$ cat src/rtl/commit_unit.sv
// commit_unit: in-order retirement engine for the active list. Keeps head/tail
// with colour bits, retires one ready instruction per cycle, drains stores by handshake.
module commit_unit #(
  parameter int ACTIVE_SIZE = 32,
  parameter int PHYS_W      = 6,
  parameter int BR_SIZE     = 4,
  parameter int LQ_SIZE     = 8,
  parameter int SQ_SIZE     = 8,
  parameter int FREE_SIZE   = 64
) (
  input  logic                             clk,
  input  logic                             rst,
  input  logic                             alloc_valid,
  output logic                             alloc_ready,
  input  logic                             alloc_is_load,
  input  logic                             alloc_is_store,
  input  logic                             alloc_is_branch,
  input  logic                             alloc_uses_rw,
  input  logic [PHYS_W-1:0]                alloc_reclaim,
  output logic [$clog2(ACTIVE_SIZE)-1:0]   alloc_id,
  input  logic                             done_valid,
  input  logic [$clog2(ACTIVE_SIZE)-1:0]   done_id,
  input  logic                             flush_valid,
  input  logic [$clog2(ACTIVE_SIZE):0]     flush_tail,
  output logic                             store_req,
  input  logic                             store_ack,
  output logic                             commit_valid,
  output logic [$clog2(ACTIVE_SIZE)-1:0]   commit_id,
  output logic                             branch_done,
  output logic                             load_done,
  output logic                             store_done,
  output logic                             free_valid,
  output logic [PHYS_W-1:0]                free_reg,
  output logic [$clog2(BR_SIZE)-1:0]       branch_read_pointer,
  output logic [$clog2(LQ_SIZE)-1:0]       load_commit_pointer,
  output logic [$clog2(SQ_SIZE)-1:0]       store_commit_pointer,
  output logic [$clog2(FREE_SIZE)-1:0]     free_tail_pointer,
  output logic [$clog2(ACTIVE_SIZE)-1:0]   oldest_inst_pointer,
  output logic [$clog2(ACTIVE_SIZE):0]     count,
  output logic                             full,
  output logic                             empty
);

  localparam int A  = $clog2(ACTIVE_SIZE);
  localparam int BW = $clog2(BR_SIZE);
  localparam int LW = $clog2(LQ_SIZE);
  localparam int SW = $clog2(SQ_SIZE);
  localparam int FW = $clog2(FREE_SIZE);

  typedef enum logic [0:0] {
    RUN        = 1'b0,
    STORE_WAIT = 1'b1
  } state_t;

  state_t                 state_r;
  state_t                 state_nxt_s;
  logic [A:0]             head_r;
  logic [A:0]             tail_r;
  logic [A-1:0]           head_idx_s;
  logic [ACTIVE_SIZE-1:0] ready_r;
  logic [ACTIVE_SIZE-1:0] is_load_r;
  logic [ACTIVE_SIZE-1:0] is_store_r;
  logic [ACTIVE_SIZE-1:0] is_branch_r;
  logic [ACTIVE_SIZE-1:0] uses_rw_r;
  logic [PHYS_W-1:0]      reclaim_r [ACTIVE_SIZE];
  logic                   full_s;
  logic                   empty_s;
  logic                   alloc_fire_s;
  logic                   retire_s;
  logic                   store_req_r;
  logic                   commit_valid_r;
  logic                   branch_done_r;
  logic                   load_done_r;
  logic                   store_done_r;
  logic                   free_valid_r;
  logic [A-1:0]           commit_id_r;
  logic [PHYS_W-1:0]      free_reg_r;
  logic [BW-1:0]          br_ptr_r;
  logic [LW-1:0]          ld_ptr_r;
  logic [SW-1:0]          st_ptr_r;
  logic [FW-1:0]          free_ptr_r;

  assign head_idx_s   = head_r[A-1:0];
  assign empty_s      = (head_r == tail_r);
  assign full_s       = (head_r[A-1:0] == tail_r[A-1:0]) && (head_r[A] != tail_r[A]);
  assign alloc_fire_s = alloc_valid && !full_s && !flush_valid;

  // Retire decision: ready is read from registered state, stores wait for the drain ack.
  always_comb begin
    state_nxt_s = state_r;
    retire_s    = 1'b0;
    case (state_r)
      RUN: begin
        if (!empty_s && ready_r[head_idx_s]) begin
          if (is_store_r[head_idx_s]) begin
            state_nxt_s = STORE_WAIT;
          end else begin
            retire_s = 1'b1;
          end
        end else begin
          state_nxt_s = RUN;
        end
      end
      STORE_WAIT: begin
        if (store_ack) begin
          retire_s    = 1'b1;
          state_nxt_s = RUN;
        end else begin
          state_nxt_s = STORE_WAIT;
        end
      end
      default: begin
        state_nxt_s = RUN;
        retire_s    = 1'b0;
      end
    endcase
  end

  // FSM state and the store request that mirrors the waiting state.
  always_ff @(posedge clk or posedge rst) begin
    if (rst) begin
      state_r     <= RUN;
      store_req_r <= 1'b0;
    end else begin
      state_r     <= state_nxt_s;
      store_req_r <= (state_nxt_s == STORE_WAIT);
    end
  end

  // Tail pointer: a flush overrides any allocation in the same cycle.
  always_ff @(posedge clk or posedge rst) begin
    if (rst) begin
      tail_r <= {(A+1){1'b0}};
    end else if (flush_valid) begin
      tail_r <= flush_tail;
    end else if (alloc_fire_s) begin
      tail_r <= tail_r + (A+1)'(1);
    end else begin
      tail_r <= tail_r;
    end
  end

  // Per-entry fields; allocation clearing ready wins over a stale completion.
  always_ff @(posedge clk or posedge rst) begin
    if (rst) begin
      ready_r     <= {ACTIVE_SIZE{1'b0}};
      is_load_r   <= {ACTIVE_SIZE{1'b0}};
      is_store_r  <= {ACTIVE_SIZE{1'b0}};
      is_branch_r <= {ACTIVE_SIZE{1'b0}};
      uses_rw_r   <= {ACTIVE_SIZE{1'b0}};
      for (int i = 0; i < ACTIVE_SIZE; i++) begin
        reclaim_r[i] <= {PHYS_W{1'b0}};
      end
    end else begin
      if (done_valid) begin
        ready_r[done_id] <= 1'b1;
      end
      if (alloc_fire_s) begin
        ready_r[tail_r[A-1:0]]     <= 1'b0;
        is_load_r[tail_r[A-1:0]]   <= alloc_is_load;
        is_store_r[tail_r[A-1:0]]  <= alloc_is_store;
        is_branch_r[tail_r[A-1:0]] <= alloc_is_branch;
        uses_rw_r[tail_r[A-1:0]]   <= alloc_uses_rw;
        reclaim_r[tail_r[A-1:0]]   <= alloc_reclaim;
      end
    end
  end

  // Head and commit-side pointers advance only on retire.
  always_ff @(posedge clk or posedge rst) begin
    if (rst) begin
      head_r     <= {(A+1){1'b0}};
      br_ptr_r   <= {BW{1'b0}};
      ld_ptr_r   <= {LW{1'b0}};
      st_ptr_r   <= {SW{1'b0}};
      free_ptr_r <= {FW{1'b0}};
    end else if (retire_s) begin
      head_r <= head_r + (A+1)'(1);
      if (is_branch_r[head_idx_s]) br_ptr_r <= br_ptr_r + BW'(1);
      if (is_load_r[head_idx_s])   ld_ptr_r <= ld_ptr_r + LW'(1);
      if (is_store_r[head_idx_s])  st_ptr_r <= st_ptr_r + SW'(1);
      if (uses_rw_r[head_idx_s])   free_ptr_r <= free_ptr_r + FW'(1);
    end else begin
      head_r <= head_r;
    end
  end

  // Registered retire pulses, visible in the cycle after the retiring edge.
  always_ff @(posedge clk or posedge rst) begin
    if (rst) begin
      commit_valid_r <= 1'b0;
      commit_id_r    <= {A{1'b0}};
      branch_done_r  <= 1'b0;
      load_done_r    <= 1'b0;
      store_done_r   <= 1'b0;
      free_valid_r   <= 1'b0;
      free_reg_r     <= {PHYS_W{1'b0}};
    end else begin
      commit_valid_r <= retire_s;
      branch_done_r  <= retire_s && is_branch_r[head_idx_s];
      load_done_r    <= retire_s && is_load_r[head_idx_s];
      store_done_r   <= retire_s && is_store_r[head_idx_s];
      free_valid_r   <= retire_s && uses_rw_r[head_idx_s];
      if (retire_s) begin
        commit_id_r <= head_idx_s;
        free_reg_r  <= reclaim_r[head_idx_s];
      end
    end
  end

  assign alloc_ready          = !full_s;
  assign alloc_id             = tail_r[A-1:0];
  assign store_req            = store_req_r;
  assign commit_valid         = commit_valid_r;
  assign commit_id            = commit_id_r;
  assign branch_done          = branch_done_r;
  assign load_done            = load_done_r;
  assign store_done           = store_done_r;
  assign free_valid           = free_valid_r;
  assign free_reg             = free_reg_r;
  assign branch_read_pointer  = br_ptr_r;
  assign load_commit_pointer  = ld_ptr_r;
  assign store_commit_pointer = st_ptr_r;
  assign free_tail_pointer    = free_ptr_r;
  assign oldest_inst_pointer  = head_idx_s;
  assign count                = tail_r - head_r;
  assign full                 = full_s;
  assign empty                = empty_s;

endmodule
$ cat config.mk
export PLATFORM = ihp-sg13g2
export DESIGN_NAME = commit_unit
export DESIGN_NICKNAME = d
export VERILOG_FILES = /design/src/rtl/commit_unit.sv
export SDC_FILE = /design/constraint.sdc
export NUM_CORES = 1
export LEC_CHECK = 0
export BUFFER_PORTS_ARGS = -buffer_cell sg13g2_buf_2
export CAP_MARGIN = 25
export CORE_ASPECT_RATIO = 0.9
export CORE_UTILIZATION = 50
export CTS_CLUSTER_DIAMETER = 40
export CTS_CLUSTER_SIZE = 6
export DETAILED_ROUTE_END_ITERATION = 16
export PLACE_DENSITY_LB_ADDON = 0.2
export SLEW_MARGIN = 20
export SYNTH_ARGS = -nofsm -noshare
export SYNTH_HDL_FRONTEND = slang
export SYNTH_SLANG_ARGS = --single-unit
$ cat constraint.sdc
create_clock -name clk -period 20.8 [get_ports clk]
set_input_delay 2.08 -clock clk [delete_from_list [all_inputs] [get_ports clk]]
set_output_delay 2.08 -clock clk [all_outputs]
set_load 0.005 [all_outputs]
Word level (Yosys, flattened, before mapping)
Index checks and enable logic that the tools add are counted.
{"block": "totals", "out_inout_bits": 50, "inputBits": 27, "reg_bits": 395, "elab_cells": 130}
{"block": "op_classes", "bitwise_logic": 6, "eq_ne": 3, "reduce_logical": 19, "n_addsub": 7, "n_mux": 36, "order_cmp": 8}
{"op": "$bwmux 192", "n": 1}
{"op": "$bwmux 32", "n": 4}
{"op": "$mux 32", "n": 2}
{"op": "$and 32x32->32", "n": 1}
{"op": "$not 32->32", "n": 1}
{"op": "$or 32x32->32", "n": 1}
{"op": "$bmux 6 s5", "n": 1}
{"op": "$demux 6 s5", "n": 1}
{"op": "$mux 6", "n": 5}
{"op": "$bmux 1 s5", "n": 5}
{"op": "$add 6x1->6 const B", "n": 3}
{"op": "$lt 5x6->1 const B", "n": 3}
{"op": "$mux 1", "n": 13}
{"op": "$ge 6x6->1 const B", "n": 2}
{"op": "$not 5->6", "n": 2}
{"op": "$logic_and 1x1->1", "n": 11}
{"op": "$demux 1 s5", "n": 2}
{"op": "$ge 5x1->1 const B", "n": 2}
{"op": "$reduce_and 2->1", "n": 4}
{"op": "$add 3x1->3 const B", "n": 2}
{"op": "$eq 6x6->1", "n": 1}
{"op": "$lt 6x1->1 const B", "n": 1}
{"op": "$sub 6x6->6", "n": 1}
{"op": "$eq 5x5->1", "n": 1}
{"op": "other kinds (6)", "n": 9}

Logic depth before layout (Yosys ltp)
{"block": "depth", "ltp_word": 8, "ltp_mapped": 15, "depth_no_buf": 9}

Worst setup path after synthesis
No wires, ideal clock.
{"block": "synth_path", "kind": "register -> output", "from": "register head_r[0]", "to": "output count[5]", "stages_incl_launch_ff": 12, "path_slack_ns": 17.392, "n_path_buf": 3, "t_arrival_ns": 1.328, "path_cell_list": "dfrbpq_1 > buf_16 > buf_8 > buf_8 > nor2b_1 > a21oi_1 > a21oi_1 > nand2_1 > a21oi_2 > nand2_1 > a21oi_1 > xor2_1"}
{"block": "synth_via", "elab_chain_cells": 1}
{"item": "start: declaration", "line": "57", "text": "logic [A:0] head_r;"}
{"item": "start signal: assignment", "line": "172", "text": "head_r <= {(A+1){1'b0}};"}
{"item": "start signal: assignment", "line": "178", "text": "head_r <= head_r + (A+1)'(1);"}
{"item": "start signal: assignment", "line": "184", "text": "head_r <= head_r;"}
{"item": "$sub 6x6->6", "line": "226", "text": "assign count = tail_r - head_r;"}
{"item": "end: declaration", "line": "39", "text": "output logic [$clog2(ACTIVE_SIZE):0] count,"}
No other way between the ends.

==> summary.txt <==
Run status
  – Status: finished, violations left
  – Failing checks: fanout limit

Critical path
  – CP Capture Point: ready_r[20]
  – CP Launch Type: primary input
  – Worst r2r dst: commit_id[3]
  – Crit path launch: rst
  – WS Path Type: in -> async
  – FF-to-FF setup slack: 17,350 ps
  – FF-to-FF path depth: 14
  – CP endpoint kind: asynchronous set/reset pin
  – Worst R2R Start: head_r[1]
  – CP Data Required Time: 20,930 ps
  – Worst Path Arrival: 4320 ps
  – CP max FO: 8

Clocking
  – CTS tree: built
  – Worst-Skew Late Latency: 320 ps
  – Post-CTS Resized: 0
  – CTS buffer count: 101
  – Hold buffer count at CTS: 0
  – Clock sinks: 395
  – H-tree depth: 4
  – Reg clk slew, reported paths: 20 ps
  – Post-CTS Setup Bufs: 0
  – Deepest clock path buffer count: 3
  – Root buffer cell: buf_16

Synth
  – Synth top area cells: dfrbpq_1, mux2_1, mux4_1
  – Top cells by count, synth: dfrbpq_1, mux2_1, mux4_1
  – Top_reg_cell synth: dfrbpq_1
  – Mapped Nets: 1,354
  – Number of synthesized register bits: 395
  – Syn Inst Count: 1,327
  – Post-synthesis simple-gate area fraction: 0.0556
  – Yosys warns: 1
  – Synth Area per Inst: 26.3 um^2
  – Largest family of logic cells by synthesized area: multiplexers
  – Complex-gate fraction of the synthesized area: 0.0184
  – Top-count cell post-synth: dfrbpq_1
  – Mapped Area: 34,800 um^2
  – Largest area contributor in the netlist: dfrbpq_1
  – Top-area cell type share of the netlist area: 0.555
  – Synth cell types: 38
  – Sequential share of the synthesized area: 0.555
  – Mux contribution to synthesized area: 0.285
  – XOR/XNOR Fraction of Synth Area: 0.0154

Hold path
  – HP Class: reg -> reg

STA
  – Final setup vio count: 0
  – Clock skew: 11.6 ps
  – Total negative slack: 0 ps
  – Final Hold Viols: 0
  – Unrepaired setup endpoints after global routing: no
  – Max-fanout violation count: 1
  – Max-slew headroom: 0.720
  – Slew of the pin with the lowest slew margin: 703 ps
  – Tcrit/Tclk final: 0.201
  – Fmax: 239 MHz
  – Final Max Slew Viols: 0
  – Worst hold slack: 274 ps
  – Min Tclk post-route: 4190 ps

Run
  – Max-Cap Viols: 0

Drt
  – DR iter-0 viols: 526
  – WL per Instance: 40.6 um
  – Pre-Repair DR Iteration Count: 7
  – DR WL Metal3: 30,600 um
  – Routed Antenna Nets: 0
  – Via count: 11,100
  – Vias per cell: 6.99
  – Metal2 Wirelength: 33,000 um
  – DRC errors left: 0
  – Metal4 wire len: 961 um
  – Final wirelength: 64,500 um

Pwr
  – Pwr Total: 0.00321 W
  – Pint: 0.00255 W
  – Maximum vdd drop: 0.00203 V
  – Switching Share: 0.206
  – Clock power share: 0.361
  – Psw: 0.000662 W
  – Static Leak: 2120 nW
  – Sequential power share: 0.431
  – Power Dens Cells: 79.8 nW/um^2
  – Logic pwr share: 0.208

Floorplanning
  – Die footprint: 89,400 um^2
  – Starting Density: 0.510
  – Die height: 285 um
  – Die W: 313 um
  – Total I/O pin count: 77
  – # Taps: 0
  – Core box area: 68,300 um^2
  – Row count: 65

Place
  – IO Port Bufs: 76
  – Cell count after placement: 1,427
  – DP HPWL: 46,100 um
  – Area post-placement: 34,600 um^2
  – Final RePlAce weighted congestion: 0.449

GRT
  – Vias in the first global route: 12,200
  – First-pass GRT wire length: 96,700 um
  – Total global routing track utilization: 0.0939
  – Largest net degree at the start of global routing: 17
  – Initial antenna violation count: 0
  – Remaining global-route overflow: 0

Finish
  – Top reg by flops: reclaim_r
  – Share of cells above drive strength 1: 0.156
  – Final instance area: 40,300 um^2
  – Antenna diode count: 0
  – P&R area growth vs syn: 15.6%
  – Nets: 1,557
  – Non-filler instance count after layout: 1,591
  – Max reg flops: 192
[power by group through the flow]
| stage | clock network, W | registers (W) | logic [W] |
|---|---|---|---|
| floorplan | 0 | 0.00139 | 0.000570 |
| global route | 0.00119 | 0.00140 | 0.000717 |
| CTS | 0.00116 | 0.00139 | 0.000673 |
| finish | 0.00116 | 0.00138 | 0.000669 |
| detailed placement | 0 | 0.00139 | 0.000669 |
| global placement | 0 | 0.00139 | 0.000666 |
[metal layers]
metal / GRT usage / share of wire
Metal2: 0.218 / 0.51
Metal3: 0.161 / 0.47
Metal4: 0.00133 / 0.015
Metal5: 0 / 0
[cells by family after synthesis]
kind of cell | after synthesis
mux | 448
xor+xnor | 37
compound gates | 63
simple gates | 205
buf+inv | 179
flops | 395
[worst min path at each step]
stage | startpoint | to | cells after the start
after floorplan | ready_r[20] | ready_r[20] | 2
after global placement | store_commit_pointer[2] | store_commit_pointer[2] | 1
after detailed placement | store_commit_pointer[2] | store_commit_pointer[2] | 1
after CTS | store_commit_pointer[2] | store_commit_pointer[2] | 1
after global routing | store_commit_pointer[2] | store_commit_pointer[2] | 1
final | store_commit_pointer[2] | store_commit_pointer[2] | 1
[cells in the final DEF, fill, tap and decap left out, drive strengths merged]
cell type,n
xnor2,13
nand2,29
a21o,17
inv,48
o21ai,17
nor3,15
nand3,16
a21oi,27
nand3b,4
nor4,7
nand4,3
or2,13
and3,10
or4,3
mux4,91
and2,19
a22oi,2
nand2b,9
nor2b,17
mux2,357
nor2,56
and4,2
buf,395
or3,2
xor2,24
dfrbpq,395
[critical path, cell delays in order]
cell and delay [ps]:
buf_2 60, inv_1 120, buf_1 210, buf_1 190
buf_1 230, buf_1 220, buf_1 210, buf_1 220
buf_1 250, buf_1 270, buf_1 270
[metrics by stage]
stage | utilization | setup WS [ps]
2_1_floorplan | - | 11870
3_3_place_gp | 0.506 | 16370
3_5_place_dp | 0.506 | 16280
4_1_cts | 0.590 | 16650
5_1_grt | 0.590 | 16440
6_report | 0.590 | 16610
[layout make-up]
cell class | instances | area [um^2]
inverter | 11 | 65.3
multi-input combinational | 753 | 13100
clock buffer | 127 | 5460
sequential | 395 | 19400
timing repair buffer | 268 | 2080
fill | 3132 | 28000
clock inverter | 37 | 256
(Power assumes the default switching activity.)
